--- src/rtl/lite16_uart_tx_if.sv ---
// CPU data-bus view of the lite16 UART TX peripheral: store strobe, address, data and status readback.
interface lite16_uart_tx_if;
   logic        wr_en;
   logic [15:0] addr;
   logic [15:0] wr_data;
   logic [15:0] rd_data;

   modport master (output wr_en, output addr, output wr_data, input rd_data);
   modport slave  (input wr_en, input addr, input wr_data, output rd_data);
endinterface

--- src/rtl/lite16_uart_tx.sv ---
// Memory-mapped 8N1 UART transmitter: CPU stores to BASE_ADDR feed a byte FIFO drained onto tx.
// BASE_ADDR+1 holds the status word {overflow, fifo_full, busy}; writing bit 2 clears overflow.
module lite16_uart_tx #(
   parameter int unsigned CLK_DIV    = 16,
   parameter int unsigned FIFO_DEPTH = 4,
   parameter logic [15:0] BASE_ADDR  = 16'hFF00
) (
   input  logic            clk,
   input  logic            rst,
   lite16_uart_tx_if.slave bus,
   output logic            tx,
   output logic            busy,
   output logic            fifo_full
);
   localparam int unsigned DIV_W = (CLK_DIV > 1) ? $clog2(CLK_DIV) : 1;
   localparam int unsigned PTR_W = (FIFO_DEPTH > 1) ? $clog2(FIFO_DEPTH) : 1;
   localparam int unsigned CNT_W = PTR_W + 1;
   localparam logic [15:0]      CTRL_ADDR = BASE_ADDR + 16'd1;
   localparam logic [DIV_W-1:0] DIV_LAST  = DIV_W'(CLK_DIV - 1);
   localparam logic [CNT_W-1:0] CNT_FULL  = CNT_W'(FIFO_DEPTH);

   typedef enum logic [1:0] {IDLE, START, DATA, STOP} state_t;

   state_t           state;
   logic [7:0]       mem [FIFO_DEPTH];
   logic [PTR_W-1:0] wr_ptr;
   logic [PTR_W-1:0] rd_ptr;
   logic [CNT_W-1:0] count;
   logic             overflow;
   logic [7:0]       shift_reg;
   logic [2:0]       bit_cnt;
   logic [DIV_W-1:0] div_cnt;

   logic push_req;
   logic push_ok;
   logic pop;
   logic clr_ovf;
   logic div_done;
   logic fifo_nonempty;
   logic unused_bits;

   assign push_req      = bus.wr_en && (bus.addr == BASE_ADDR);
   assign clr_ovf       = bus.wr_en && (bus.addr == CTRL_ADDR) && bus.wr_data[2];
   assign fifo_full     = (count == CNT_FULL);
   assign fifo_nonempty = (count != '0);
   assign push_ok       = push_req && !fifo_full;
   assign div_done      = (div_cnt == DIV_LAST);
   // A pop happens from IDLE, or at the last cycle of STOP so frames chain without a gap.
   assign pop           = fifo_nonempty && ((state == IDLE) || ((state == STOP) && div_done));
   assign busy          = (state != IDLE) || fifo_nonempty;
   assign bus.rd_data   = (bus.addr == CTRL_ADDR) ? {13'b0, overflow, fifo_full, busy} : 16'h0000;
   assign unused_bits   = ^bus.wr_data[15:8];

   // FIFO pointers, occupancy and sticky overflow; a drop when full wins over a same-cycle clear.
   always_ff @(posedge clk) begin
      if (!rst) begin
         wr_ptr   <= '0;
         rd_ptr   <= '0;
         count    <= '0;
         overflow <= 1'b0;
      end else begin
         if (push_ok) wr_ptr <= wr_ptr + PTR_W'(1);
         if (pop)     rd_ptr <= rd_ptr + PTR_W'(1);
         count <= count + CNT_W'(push_ok) - CNT_W'(pop);
         if (push_req && fifo_full) overflow <= 1'b1;
         else if (clr_ovf)          overflow <= 1'b0;
      end
   end

   always_ff @(posedge clk) begin
      if (push_ok) mem[wr_ptr] <= bus.wr_data[7:0];
   end

   // Frame sequencer; tx is registered and always holds the level of the current bit period.
   always_ff @(posedge clk) begin
      if (!rst) begin
         state     <= IDLE;
         tx        <= 1'b1;
         shift_reg <= '0;
         bit_cnt   <= '0;
         div_cnt   <= '0;
      end else begin
         case (state)
            IDLE: begin
               tx <= 1'b1;
               if (pop) begin
                  shift_reg <= mem[rd_ptr];
                  div_cnt   <= '0;
                  tx        <= 1'b0;
                  state     <= START;
               end
            end
            START: begin
               if (div_done) begin
                  div_cnt <= '0;
                  bit_cnt <= '0;
                  tx      <= shift_reg[0];
                  state   <= DATA;
               end else begin
                  div_cnt <= div_cnt + DIV_W'(1);
               end
            end
            DATA: begin
               if (div_done) begin
                  div_cnt <= '0;
                  if (bit_cnt == 3'd7) begin
                     tx    <= 1'b1;
                     state <= STOP;
                  end else begin
                     shift_reg <= shift_reg >> 1;
                     bit_cnt   <= bit_cnt + 3'd1;
                     tx        <= shift_reg[1];
                  end
               end else begin
                  div_cnt <= div_cnt + DIV_W'(1);
               end
            end
            STOP: begin
               if (div_done) begin
                  div_cnt <= '0;
                  if (pop) begin
                     shift_reg <= mem[rd_ptr];
                     tx        <= 1'b0;
                     state     <= START;
                  end else begin
                     tx    <= 1'b1;
                     state <= IDLE;
                  end
               end else begin
                  div_cnt <= div_cnt + DIV_W'(1);
               end
            end
            default: begin
               tx    <= 1'b1;
               state <= IDLE;
            end
         endcase
      end
   end
endmodule

--- src/flat_wrapper.sv ---
// flat-port wrapper written by rule: the top's interface ports become plain ports
module lite16_uart_tx_flat 
#(
   parameter int unsigned CLK_DIV    = 16,
   parameter int unsigned FIFO_DEPTH = 4,
   parameter logic [15:0] BASE_ADDR  = 16'hFF00
)
  (clk, rst, tx, busy, fifo_full, bus_wr_en, bus_addr, bus_wr_data, bus_rd_data);
  lite16_uart_tx_if bus_i ();
  input  logic clk;
  input  logic rst;
  output logic tx;
  output logic busy;
  output logic fifo_full;
  input wire logic [$bits(bus_i.wr_en)-1:0] bus_wr_en;
  input wire logic [$bits(bus_i.addr)-1:0] bus_addr;
  input wire logic [$bits(bus_i.wr_data)-1:0] bus_wr_data;
  output wire logic [$bits(bus_i.rd_data)-1:0] bus_rd_data;
  assign bus_i.wr_en = bus_wr_en;
  assign bus_i.addr = bus_addr;
  assign bus_i.wr_data = bus_wr_data;
  assign bus_rd_data = bus_i.rd_data;
  lite16_uart_tx #(.CLK_DIV(CLK_DIV), .FIFO_DEPTH(FIFO_DEPTH), .BASE_ADDR(BASE_ADDR)) u_core (.clk(clk), .rst(rst), .bus(bus_i), .tx(tx), .busy(busy), .fifo_full(fifo_full));
endmodule
--- config.mk ---
export PLATFORM = asap7
export DESIGN_NAME = lite16_uart_tx_flat
export DESIGN_NICKNAME = d
export VERILOG_FILES = /design/src/rtl/lite16_uart_tx_if.sv /design/src/rtl/lite16_uart_tx.sv /design/src/flat_wrapper.sv
export SDC_FILE = /design/constraint.sdc
export NUM_CORES = 1
export LEC_CHECK = 0
export BUFFER_PORTS_ARGS = -buffer_cell BUFx2_ASAP7_75t_R
export CAP_MARGIN = 20
export CORE_UTILIZATION = 25
export CORNER = BC
export DETAILED_ROUTE_END_ITERATION = 6
export REMOVE_ABC_BUFFERS = 1
export SYNTH_ARGS = -nofsm -noshare
export SYNTH_HDL_FRONTEND = slang
export SYNTH_SLANG_ARGS = --single-unit
--- constraint.sdc ---
# times in ps, capacitances in fF
create_clock -name clk -period 555 [get_ports clk]
set_input_delay 27.75 -clock clk [delete_from_list [all_inputs] [get_ports clk]]
set_output_delay 27.75 -clock clk [all_outputs]
set_load 1 [all_outputs]
* Yosys cells after proc, flatten, opt, wreduce, memory -nomap -nowiden
Memories as Yosys holds them, arrays and structs flattened. A register that Yosys moved wholly into a read port is not among the register bits.
Cells that the tools add are included.
** Cells by class
- Equality and inequality tests :: 14
- Reductions and logical operators :: 21
- Add/subtract/negate cells :: 6
- Muxes and demuxes :: 32
** Operator list (number)
- $eq A16 B16 Y1 const B :: 2
- $mux W8 :: 4
- $pmux W8 S3 :: 1
- $mux W2 :: 7
- $mux W3 :: 4
- $mux W1 :: 10
- $ne A2 B1 Y1 const B :: 5
- $mux W4 :: 2
- $pmux W2 S4 :: 1
- $pmux W4 S2 :: 1
- $reduce_and A4 Y1 :: 2
- $logic_and A1 B1 Y1 :: 7
- $eq A3 B3 Y1 const B :: 2
- $pmux W3 S2 :: 1
- $reduce_bool A2 Y1 :: 3
- $reduce_bool A3 Y1 :: 2
- $reduce_and A5 Y1 :: 1
- $add A2 B1 Y2 const B :: 2
- $add A4 B1 Y4 const B :: 1
- $eq A2 B2 Y1 const B :: 2
- $eq A4 B4 Y1 const B :: 1
- $pmux W1 S4 :: 1
- $add A3 B1 Y3 :: 1
- $add A3 B1 Y3 const B :: 1
- other kinds (8) :: 9
** Word-level totals
- Input port bits :: 35
- Memories :: 1
- Logic and storage cells :: 83
- Memory bits (writable) :: 32
- Register bits :: 26
- Output and inout port bits :: 19
** Memories
- u_core.mem :: words 4, width 8, read ports 1, clocked after Yosys merged registers in 1, write ports 1, line lite16_uart_tx.sv:25 : logic [7:0] mem [FIFO_DEPTH];

* Depth between registers and ports, before layout
Gate-level depths: netlist of the first run.
- Depth in word-level cells :: 7
- Depth in mapped cells :: 10
- Mapped depth without buffers :: 9

* Worst setup path after synthesis of the first run
OpenSTA, ideal clock, no wires.
- Path kind :: register -> register
- Start :: reg u_core.div_cnt[0]
- End :: reg u_core.count[2]
- Buffers on the path :: 1
- Period minus slack after synthesis :: 261.9 ps
- Setup slack :: 293.1 ps
- Arrival time :: 246.9 ps
- Library setup time :: 15.0 ps
- Data required time :: 540.0 ps
- Stages on the path, launching flop included :: 11
- Cells stage by stage :: DFFHQNx1 -> BUFx6f -> OR5x1 -> OA21x2 -> XNOR2x2 -> NOR2x1 -> AND2x2 -> FAx1 -> XNOR2x2 -> XNOR2x2 -> AND2x2
** On the way
- Cells in the longest elaborated chain, start to end :: 5
** RTL lines
- from (decl) :: line lite16_uart_tx.sv:32 : logic [DIV_W-1:0] div_cnt;
- from (signal assigned) :: line lite16_uart_tx.sv:100 : div_cnt <= div_cnt + DIV_W'(1);
- from (signal assigned) :: line lite16_uart_tx.sv:115 : div_cnt <= div_cnt + DIV_W'(1);
- from (signal assigned) :: line lite16_uart_tx.sv:130 : div_cnt <= div_cnt + DIV_W'(1);
- $eq A4 B4 Y1 :: line lite16_uart_tx.sv:47 : assign div_done = (div_cnt == DIV_LAST);
- $logic_and A1 B1 Y1 :: line lite16_uart_tx.sv:49 : assign pop = fifo_nonempty && ((state == IDLE) || ((state == STOP) && div_done));
- $logic_or A1 B1 Y1 :: line lite16_uart_tx.sv:49
- $logic_and A1 B1 Y1 :: line lite16_uart_tx.sv:49
- $sub A3 B1 Y3 :: line lite16_uart_tx.sv:64 : count <= count + CNT_W'(push_ok) - CNT_W'(pop);
- to (signal assigned) :: line lite16_uart_tx.sv:64
- to (decl) :: line lite16_uart_tx.sv:28 : logic [CNT_W-1:0] count;
Every way passes these cells.
A chain may end at the register's enable or synchronous reset.

* Worst setup path in the final report of the first run
Ends and elaborated chain as after synthesis.

==> impl_metrics.yaml, run 1 <==
yosys:
  mapped_cell_area_um2: 45.42
  syn-instance-count: 367
  yosys.cell_types.count: 29
  post_synth_and_or_nand_nor_area_fraction: 0.2713
  dominant_cells_by_area_after_synthesis: "DFFHQNx1_ASAP7_75t_R, NAND2x1_ASAP7_75t_R, OA21x2_ASAP7_75t_R"
  ys_seq_area_frac: 0.3852
  largest_family_of_logic_cells_by_synthesized_area: "simple AND/OR/NAND/NOR gates"
  synthAdderAreaFrac: 0.004494
  synth.avg_cell_area_um2: 0.1238
  synth_area_leader_cell: "DFFHQNx1_ASAP7_75t_R"
  synth-warning-count: 1
  synth.top_cell.area_share: 0.3852
  post_synth_xor_area_fraction: 0.01766
  synth_seq_cells: 60
  compound_gate_fraction_of_synth_area: 0.2186
clock_tree:
  numCtsBuffers: 9
  cts.sinks: 60
  cts_htree_levels: 3
  clock_latency_ps: 45
  clkSlewWorstSetupHoldPaths_ps: 14
  postCtsHoldBufs: 7
  post_cts_resize_count: 0
  cts_buffer_depth: 2
  cts_setup_buffers: 0
  tritoncts: "built"
  clockRootBuffer: "BUFx4_ASAP7_75t_R"
layout:
  final_cells: 497
  final_layout_size_suffix_gt1_frac: 0.3609
  max_ffs_per_register: 32
  area_growth_syn_to_layout_pct: 10.82
  layout.nets: 431
  diodes: 0
worst_hold_path:
  hp-class: "in -> reg"
placed_design:
  place.detailed.hpwl_um: 550.2
  gp_congestion: 0.5068
  numPortBuffers: 32
  placed_cells: 475
critical_path:
  critical_path_cell_count: 9
  crit_path_start_kind: "flip-flop"
  critPathTopFamily: "simple AND/OR/NAND/NOR gates"
  r2r_setup_slack_ps: 281
  rr_endpoint: "u_core.count[2]"
  worst-endpoint-arrival_ps: 313
  r2r_cells: 9
  crit_slowest_cell: "DFFHQNx1_ASAP7_75t_R"
  r2r_start: "u_core.div_cnt[0]"
  crit_path_max_incr_delay_ps: 56
  most_frequent_cell_on_the_critical_path: "XNOR2x2_ASAP7_75t_R"
  cp-end-kind: "flip-flop"
  worstPathRequired_ps: 594
  crit_path_cell_trace: "OR5x1, OA21x2, XNOR2x2, NOR2x1, AND2x2, FAx1, XNOR2x2, XNOR2x2, AND2x2"
  worstPathMaxFanout: 8
  crit_end: "u_core.count[2]"
  critical_path_class: "reg -> reg"
  crit_buf_inv: 0
  timing.critical_path.from: "u_core.div_cnt[0]"
floorplan:
  overall_die_area_um2: 239.6
  vert_die_dim_um: 15.48
  placementRows: 49
  num_io_pins: 54
  dieWidth_um: 15.48
  initial_core_util: 0.2553
  coreArea_um2: 177.9
timing:
  worst_slew_pin_slew_ps: 199.3
  grt_setup_unrepaired: "false"
  fin_crit_ps: 274.2
  hold_viol_final: 0
  final-setup-viol-count: 0
  slew_violations: 0
  setup-tns-final_ps: 0
  timing.final.crit_share: 0.4940
  timing.clock.skew_ps: 2.308
  fmax_ghz: 3.647
  slew_headroom: 0.3771
global_routing:
  groute.usage.overall: 0.04187
  grt_pass1_wl_um: 1318
  grt_overflow: 0
  grt_start_max_net_pins: 33
  grt_pass1_vias: 2981
routing:
  m2_wire_length_um: 310
  detail_route.drc_violations: 0
  drt-vias-per-instance: 6.165
  initialDrtViolationCount: 66
  post_drt_wl_per_cell_um: 1.549
  m4_length_um: 47
  initial_drt_pass_iterations: 3
  m3RoutedLength_um: 369
  detail-route-antenna-nets: 0
  finalWirelength_um: 770
  vias: 3064
run_status:
  result_of_the_run: "finished, final reports clean"
pwr:
  power_leakage_uw: 0.03136
  vdd.ir_drop.worst_mv: 2.258
  powerDensity_nw_per_um2: 11440
job:
  max_cap_viols: 0
worst register-to-register path, stage by stage (launching register included):
cell,delay (ps)
DFFHQNx1_ASAP7_75t_R,56
OR5x1_ASAP7_75t_R,50
OA21x2_ASAP7_75t_R,29
XNOR2x2_ASAP7_75t_R,27
NOR2x1_ASAP7_75t_R,8
AND2x2_ASAP7_75t_R,19
FAx1_ASAP7_75t_R,16
XNOR2x2_ASAP7_75t_R,28
XNOR2x2_ASAP7_75t_R,20
AND2x2_ASAP7_75t_R,14
final cells by class:
class                           count  area, um^2
Clock buffer                       14       1.487
Clock inverter                      1     0.07290
Fill cell                         818       127.6
Inverter                           40       1.750
Multi-Input combinational cell    232       23.26
Sequential cell                    60       17.50
Tap cell                           98       2.858
Tie cell                           13      0.5686
Timing Repair Buffer               39       2.843
through the flow:
step	util	hold slack (ps)	power [uW]	worst slack [ps]	area (um^2)
after global routing	0.2829	0.2784	597.7	274.0	50.33
after global placement	0.2713	44.86	461.3	277.2	48.26
after detailed placement	0.2713	44.81	463.1	275.9	48.26
after floorplan	-	27.21	432.1	287.7	43.07
final	0.2829	3.411	575.6	280.8	50.33
after CTS	0.2829	1.764	579.8	280.4	50.33
cells in the mapped netlist:
library cell          instances
DFFHQNx1_ASAP7_75t_R         60
NAND2x1_ASAP7_75t_R          60
OA21x2_ASAP7_75t_R           43
INVx1_ASAP7_75t_R            40
OA211x2_ASAP7_75t_R          32
BUFx2_ASAP7_75t_R            27
OR3x1_ASAP7_75t_R            18
NOR2x1_ASAP7_75t_R           17
AND3x1_ASAP7_75t_R           13
AO21x1_ASAP7_75t_R            8
AND2x2_ASAP7_75t_R            7
AND4x1_ASAP7_75t_R            5
OAI21x1_ASAP7_75t_R           5
OR5x1_ASAP7_75t_R             5
BUFx3_ASAP7_75t_R             4
OR4x1_ASAP7_75t_R             4
XNOR2x2_ASAP7_75t_R           4
AOI21x1_ASAP7_75t_R           2
BUFx6f_ASAP7_75t_R            2
OAI22x1_ASAP7_75t_R           2
AND5x1_ASAP7_75t_R            1
BUFx12f_ASAP7_75t_R           1
FAx1_ASAP7_75t_R              1
NAND3x2_ASAP7_75t_R           1
NOR3x1_ASAP7_75t_R            1
OR2x2_ASAP7_75t_R             1
OR3x2_ASAP7_75t_R             1
TIELOx1_ASAP7_75t_R           1
XOR2x2_ASAP7_75t_R            1
per-layer routing:
| layer | part of all wire | vias to the layer above | global-route usage |
|---|---|---|---|
| M1 | - | 1264 | - |
| M2 | 0.40 | 1649 | 0.08770 |
| M3 | 0.48 | 110 | 0.08156 |
| M4 | 0.061 | 41 | 0.01842 |
| M5 | 0.056 | 0 | 0.01711 |
| M6 | 0 | 0 | 0 |
| M7 | 0 | - | 0 |
report_power, final:
part           leakage [uW]  total, uW  switching (uW)  internal, uW
clock               0.00118        118            55.8          62.6
sequential          0.00849        244            37.6           207
combinational        0.0217        213            91.5           121
total                0.0314        576             185           391
worst min-delay path by stage:
stage,endpoint,startpoint,slack (ps),depth (start not counted)
finish,u_core.mem[3][2],bus_wr_data[2],3,2
global route,u_core.mem[2][2],bus_wr_data[2],0.3,2
detailed placement,u_core.mem[2][5],u_core.mem[2][5],45,2
global placement,u_core.mem[3][6],u_core.mem[3][6],45,2
CTS,u_core.mem[3][2],bus_wr_data[2],2,2
floorplan,flip-flop,rst,27,1
placed cells by master (no fill, tap or decap), types with 2 or more instances in the layout:
cell type and instances:
OR3x1_ASAP7_75t_R 18, BUFx4_ASAP7_75t_R 9, AND4x1_ASAP7_75t_R 5, NAND2x1_ASAP7_75t_R 60, OA21x2_ASAP7_75t_R 43, AOI21x1_ASAP7_75t_R 2, OR5x1_ASAP7_75t_R 5, OAI22x1_ASAP7_75t_R 2
INVx1_ASAP7_75t_R 40, NOR2x1_ASAP7_75t_R 17, BUFx2_ASAP7_75t_R 42, DFFHQNx1_ASAP7_75t_R 60, OA211x2_ASAP7_75t_R 32, AND3x1_ASAP7_75t_R 13, XNOR2x2_ASAP7_75t_R 4, AO21x1_ASAP7_75t_R 8
TIELOx1_ASAP7_75t_R 13, OAI21x1_ASAP7_75t_R 5, OR4x1_ASAP7_75t_R 4, AND2x2_ASAP7_75t_R 7
logic make-up after synthesis:
logic type	count (synthesis)
buffers and inverters	74
and+or+nand+nor	134
AOI/OAI and AO/OA	92
adders and majority gates	1
xor gates and xnor gates	5
other	1
DFF	60
Power figures use the tool's default switching activity.
==> run 2, diff against run 1 <==
--- a/config.mk
+++ b/config.mk
@@ -5,6 +5,7 @@
 export SDC_FILE = /design/constraint.sdc
 export NUM_CORES = 1
 export LEC_CHECK = 0
+export ABC_AREA = 1
 export BUFFER_PORTS_ARGS = -buffer_cell BUFx2_ASAP7_75t_R
 export CAP_MARGIN = 20
 export CORE_UTILIZATION = 25
==> constraint.sdc (replaced) <==
# times in ps, capacitances in fF
create_clock -name clk -period 230 [get_ports clk]
set_input_delay 11.5 -clock clk [delete_from_list [all_inputs] [get_ports clk]]
set_output_delay 11.5 -clock clk [all_outputs]
set_load 1 [all_outputs]
==> run 2 against run 1 <==
Clock skew up 0.52 ps. Sequential cell count unchanged. Global-route usage up 0.32 points. Wire length up 27%. Via count up 20%. Maximum frequency up 29%. Combinational power rose to 2.6 times the previous value. Critical path type unchanged.
==> impl_metrics.yaml, run 2 <==
placed_design:
  gp_congestion: 0.5087
  place.detailed.hpwl_um: 748.3
  placed_cells: 595
  numPortBuffers: 32
routing:
  finalWirelength_um: 976
  m3RoutedLength_um: 506
  detail_route.drc_violations: 0
  initial_drt_pass_iterations: 4
  top_layer_used: "M5"
  initialDrtViolationCount: 21
  m2_wire_length_um: 377
  detail-route-antenna-nets: 0
  drt-vias-per-instance: 5.840
  vias: 3691
  post_drt_wl_per_cell_um: 1.544
  m4_length_um: 49
yosys:
  dominant_cells_by_area_after_synthesis: "DFFHQNx1_ASAP7_75t_R, OAI21x1_ASAP7_75t_R, NAND2x1_ASAP7_75t_R"
  synth-main-ff-cell: "DFFHQNx1_ASAP7_75t_R"
  post_synth_xor_area_fraction: 0.005867
  synth_seq_cells: 60
  async_s_r_ff_share_synth: 0
  syn-instance-count: 459
  mapped_cell_area_um2: 54.68
  synthAdderAreaFrac: 0.003733
  post_synth_and_or_nand_nor_area_fraction: 0.2592
  synth.avg_cell_area_um2: 0.1191
  largest_family_of_logic_cells_by_synthesized_area: "compound AO/OA/AOI/OAI gates"
  yosys.cell_types.count: 26
  synth_area_leader_cell: "DFFHQNx1_ASAP7_75t_R"
  synth.top_cell.area_share: 0.3200
  synth-warning-count: 1
  synth.most_common_cell: "OAI21x1_ASAP7_75t_R"
  compound_gate_fraction_of_synth_area: 0.2952
  ys_seq_area_frac: 0.3200
  synth_top_cells_by_count: "OAI21x1_ASAP7_75t_R, INVx1_ASAP7_75t_R, DFFHQNx1_ASAP7_75t_R"
global_routing:
  grt_start_max_net_pins: 35
  grt_pass1_vias: 3791
  groute.usage.overall: 0.04506
  grt_pass1_wl_um: 1650
  grt_overflow: 0
run_status:
  result_of_the_run: "finished, final reports clean"
timing:
  final.hold.worst_slack_ps: 2.711
  worst_slew_pin_slew_ps: 85.81
  fmax_ghz: 4.704
  slew_headroom: 0.7318
  timing.final.crit_share: 0.9243
  grt_setup_unrepaired: "false"
  timing.clock.skew_ps: 2.832
  final-setup-viol-count: 0
  hold_viol_final: 0
  fin_crit_ps: 212.6
  slew_violations: 0
clock_tree:
  cts_setup_buffers: 0
  clockRootBuffer: "BUFx4_ASAP7_75t_R"
  post_cts_resize_count: 0
  tritoncts: "built"
  cts_htree_levels: 3
  numCtsBuffers: 9
  clkSlewWorstSetupHoldPaths_ps: 15
  cts.sinks: 60
  cts_buffer_depth: 2
  postCtsHoldBufs: 18
  clock_latency_ps: 47
critical_path:
  worstPathRequired_ps: 269
  crit_path_cell_trace: "AND3x1, NOR2x1, NAND3x1, AND3x1, FAx1, NAND2x1, AND2x2, OA21x2"
  worstPathMaxFanout: 6
  cp-end-kind: "flip-flop"
  critPathTopFamily: "simple AND/OR/NAND/NOR gates"
  crit_slowest_cell: "DFFHQNx1_ASAP7_75t_R"
  crit_path_max_incr_delay_ps: 56
  critical_path_class: "reg -> reg"
  worst-endpoint-arrival_ps: 251
  most_frequent_cell_on_the_critical_path: "AND3x1_ASAP7_75t_R"
  crit_path_start_kind: "flip-flop"
  crit_buf_inv: 0
layout:
  final_common_cell: "OAI21x1_ASAP7_75t_R"
  diodes: 0
  final_cells: 632
  max_ffs_per_register: 32
  final_layout_size_suffix_gt1_frac: 0.2385
  layout.nets: 555
  area_growth_syn_to_layout_pct: 14.51
  layout.cells.most_common_list: "OAI21x1_ASAP7_75t_R, INVx1_ASAP7_75t_R, DFFHQNx1_ASAP7_75t_R"
floorplan:
  dieWidth_um: 16.79
  overall_die_area_um2: 281.8
  coreArea_um2: 214.9
  vert_die_dim_um: 16.79
  num_io_pins: 54
  placementRows: 54
  initial_core_util: 0.2544
pwr:
  power_leakage_uw: 0.03906
  powerDensity_nw_per_um2: 21410
  vdd.ir_drop.worst_mv: 5.306
job:
  max_cap_viols: 0
worst_hold_path:
  hp-class: "in -> reg"
run 2: cell count changes after synthesis, sizes merged, moves of 14 or more:
cell / before / now
OA211: 32 / 0
NAND3: 1 / 15
NOR2: 17 / 35
OR3: 19 / 0
AOI21: 2 / 25
INV: 40 / 86
OAI21: 5 / 94
OA21: 43 / 15
run 2: cell type report:
class | instances | area (um^2)
fillers | 996 | 152.3
multi-input cells | 285 | 30.84
flip-flops and latches | 60 | 17.50
repair buffers | 64 | 4.884
inverters | 86 | 3.995
well taps | 108 | 3.149
clock buffers | 13 | 1.458
tie cells | 13 | 0.5686
clock inverters | 3 | 0.2187
run 2: metrics by stage:
stage               power (uW)  instance area (um^2)  setup WS, ps  utilization  TNS (ps)
finish                    1341                 62.61         17.40       0.2913         0
CTS                       1348                 62.39         17.82       0.2903         0
detailed placement        1042                 59.40         13.54       0.2764         0
global route              1387                 62.61         9.627       0.2913         0
global placement          1037                 59.40         14.80       0.2764         0
floorplan                951.4                 52.90        -7.948            -    -205.1
run 2: path summary, 6_finish.rpt:
| kind | endpoint | slack [ps] | cells past startpoint | from |
|---|---|---|---|---|
| max | u_core.count[2] | 17 | 8 | u_core.count[0] |
| min | u_core.overflow | 3 | 5 | bus_wr_en |
| max reg2reg | u_core.count[2] | 17 | 8 | u_core.count[0] |
| min reg2reg | u_core.mem[2][0] | 43 | 3 | u_core.mem[2][0] |
run 2: report_power, final:
| group | total, uW | internal [uW] | leakage, uW | switching [uW] |
|---|---|---|---|---|
| clock | 307 | 155 | 0.00128 | 152 |
| combinational | 553 | 192 | 0.0279 | 361 |
| sequential | 480 | 446 | 0.00985 | 34.3 |
| total | 1340 | 793 | 0.0391 | 548 |
run 2: metal layers:
metal  vias to the layer above  track usage
M3                         122      0.09524
M5                           0      0.02089
M2                        1981      0.09338
M4                          46     0.009178
M6                           0            0
M1                        1542            -
M7                           -            0
run 2: worst reg2reg max path, stage delays in order, from the launching register on:
cell,delay [ps]
DFFHQNx1_ASAP7_75t_R,56
AND3x1_ASAP7_75t_R,29
NOR2x1_ASAP7_75t_R,15
NAND3x1_ASAP7_75t_R,19
AND3x1_ASAP7_75t_R,24
FAx1_ASAP7_75t_R,18
NAND2x1_ASAP7_75t_R,14
AND2x2_ASAP7_75t_R,15
OA21x2_ASAP7_75t_R,15
run 2: cells by family after synthesis:
group / Yosys count
adder cells (fa/ha/maj): 1
other: 1
flip-flops: 60
AO/OA/AOI/OAI: 142
buffers and inverters: 113
XOR/XNOR: 2
AND/OR/NAND/NOR: 140
==> run 3, diff against run 2 <==
--- a/config.mk
+++ b/config.mk
@@ -12,6 +12,7 @@
 export CORNER = BC
 export DETAILED_ROUTE_END_ITERATION = 6
 export REMOVE_ABC_BUFFERS = 1
+export SKIP_LAST_GASP = 1
 export SYNTH_ARGS = -nofsm -noshare
 export SYNTH_HDL_FRONTEND = slang
 export SYNTH_SLANG_ARGS = --single-unit
==> constraint.sdc (replaced) <==
# times in ps, capacitances in fF
create_clock -name clk -period 230 [get_ports clk]
set_input_delay 46 -clock clk [delete_from_list [all_inputs] [get_ports clk]]
set_output_delay 46 -clock clk [all_outputs]
set_load 1 [all_outputs]
==> run 3 against run 2 <==
Critical path depth up 2. Clock power up 16%. Count of clock-buffer cells in the layout unchanged. Combinational power up 3%. Critical path type unchanged. Largest cell class unchanged.
==> impl_metrics.yaml, run 3 (same netlist as run 2, synthesis figures left out) <==
run_status:
  result_of_the_run: "finished, final reports clean"
critical_path:
  most_frequent_cell_on_the_critical_path: "NAND2x1_ASAP7_75t_R"
  crit_path_max_incr_delay_ps: 41
  crit_buf_inv: 3
  crit_slowest_cell: "DFFHQNx1_ASAP7_75t_R"
  worstPathRequired_ps: 269
  critical_path_cell_count: 10
  critical_path_class: "reg -> reg"
  r2r_cells: 10
  crit_path_cell_trace: "BUFx3, XOR2x2, INVx2, NAND2x1, NOR3x1, INVx1, FAx1, NAND2x1, AND2x2, OA21x2"
  critPathTopFamily: "simple AND/OR/NAND/NOR gates"
  crit_path_start_kind: "flip-flop"
  worstPathMaxFanout: 4
  cp-end-kind: "flip-flop"
  worst-endpoint-arrival_ps: 260
floorplan:
  num_io_pins: 54
  dieWidth_um: 16.79
  initial_core_util: 0.2544
  placementRows: 54
  coreArea_um2: 214.9
  vert_die_dim_um: 16.79
  overall_die_area_um2: 281.8
timing:
  grt_setup_unrepaired: "false"
  final-setup-viol-count: 0
  final.hold.worst_slack_ps: 20.30
  slew_violations: 0
  fin_crit_ps: 221.7
  timing.clock.skew_ps: 3.096
  setup-tns-final_ps: 0
  timing.final.crit_share: 0.9639
  fmax_ghz: 4.511
  worst_slew_pin_slew_ps: 87.97
  fin_ws_ps: 8.311
  slew_headroom: 0.7251
  hold_viol_final: 0
layout:
  max_ffs_per_register: 32
  final.fill_count: 988
  layout.cells.most_common_list: "OAI21x1_ASAP7_75t_R, INVx1_ASAP7_75t_R, DFFHQNx1_ASAP7_75t_R"
  layout.nets: 539
  fin_util: 0.2879
  postLayoutCellArea_um2: 61.88
  area_growth_syn_to_layout_pct: 13.17
  final_layout_size_suffix_gt1_frac: 0.2150
  final_common_cell: "OAI21x1_ASAP7_75t_R"
  diodes: 0
placed_design:
  numPortBuffers: 32
  gp_congestion: 0.4990
  place.detailed.hpwl_um: 741.2
  placement.cell_area_um2: 59.57
  pre_cts_slack_ps: 12.05
clock_tree:
  cts_buffer_depth: 2
  tritoncts: "built"
  cts_htree_levels: 3
  clock_latency_ps: 46
  numCtsBuffers: 9
  clockRootBuffer: "BUFx4_ASAP7_75t_R"
  clkSlewWorstSetupHoldPaths_ps: 16
  cts.sinks: 60
routing:
  finalWirelength_um: 981
  post_drt_wl_per_cell_um: 1.595
  initialDrtViolationCount: 12
  drt-vias-per-instance: 5.899
  detail-route-antenna-nets: 0
  detail_route.drc_violations: 0
  initial_drt_pass_iterations: 3
  vias: 3628
worst_hold_path:
  whs_path_depth: 3
  hp-class: "in -> reg"
pwr:
  pwr-share-comb: 0.405
  vdd.ir_drop.worst_mv: 6.619
  power_leakage_uw: 0.03909
  sequentialPowerShare: 0.341
  power.net_switching_uw: 552.6
  cell_internal_pwr_uw: 852.2
  pwr-share-clk: 0.254
  powerDensity_nw_per_um2: 22700
  switching_fraction: 0.3934
global_routing:
  grt_pass1_vias: 3703
  grt_overflow: 0
  grt_start_max_net_pins: 35
  groute.usage.overall: 0.04500
  grt_pass1_wl_um: 1635
job:
  max_cap_viols: 0
[run 3: changes by cell type in the layout (fill, tap and decap cells not counted)]
cell                before  now
BUFx3_ASAP7_75t_R       10   15
NOR2x2_ASAP7_75t_R       1    2
BUFx24_ASAP7_75t_R       0    1
BUFx2_ASAP7_75t_R       54   32
INVx2_ASAP7_75t_R        3    2
NOR2x1_ASAP7_75t_R      34   33
[run 3: power by group through the flow]
stage	Combinational (uW)	Clock [uW]	Sequential, uW
2_1_floorplan	431	0	520
4_1_cts	564	363	479
5_1_grt	596	374	481
3_3_place_gp	548	0	493
6_report	569	357	479
3_5_place_dp	553	0	493
[run 3: layout make-up]
cell class | count | area [um^2] | area share
Multi-Input combinational cell | 285 | 30.90 | 0.4993
Sequential cell | 60 | 17.50 | 0.2828
Inverter | 86 | 4.010 | 0.06480
Timing Repair Buffer | 48 | 3.791 | 0.06126
Tap cell | 108 | 3.149 | 0.05090
Clock buffer | 13 | 1.823 | 0.02945
Tie cell | 13 | 0.5686 | 0.009189
Clock inverter | 2 | 0.1458 | 0.002356
[run 3: what timing repair did]
action	4_1_cts	5_1_grt
setup buffers	1	2
setup endpoints to repair	2	2
gates resized for setup	1	1
pin swaps	0	0
hold buffers	0	0
gates cloned	0	0
[run 3: path summary, 6_finish.rpt]
path	from	endpoint	slack, ps
worst max register to register	u_core.state[1]	u_core.count[2]	8
worst min register to register	u_core.mem[2][0]	u_core.mem[2][0]	43
worst min-delay path	bus_wr_data[1]	u_core.mem[1][1]	20
worst max-delay path	u_core.state[1]	u_core.count[2]	8
[run 3: routing by layer]
layer	routed length, um	GRT usage	up-vias
M1	-	-	1509
M5	42	0.02060	0
M4	60	0.01029	48
M2	371	0.09084	1936
M6	0	0	0
M7	0	0	-
M3	507	0.09642	135
[run 3: worst register-to-register path, delay by kind of cell (launching register included)]
family,cells,stage delay [ps]
compound gates,1,15
flops,1,41
buf+inv,3,37
simple gates,4,70
xor+xnor,1,29
fa+ha+maj,1,21
[run 3: metrics by stage]
step,power (uW),std cells
after floorplan,951.4,444
after global placement,1041,597
after detailed placement,1046,597
after CTS,1406,613
after global routing,1450,615
final,1405,615
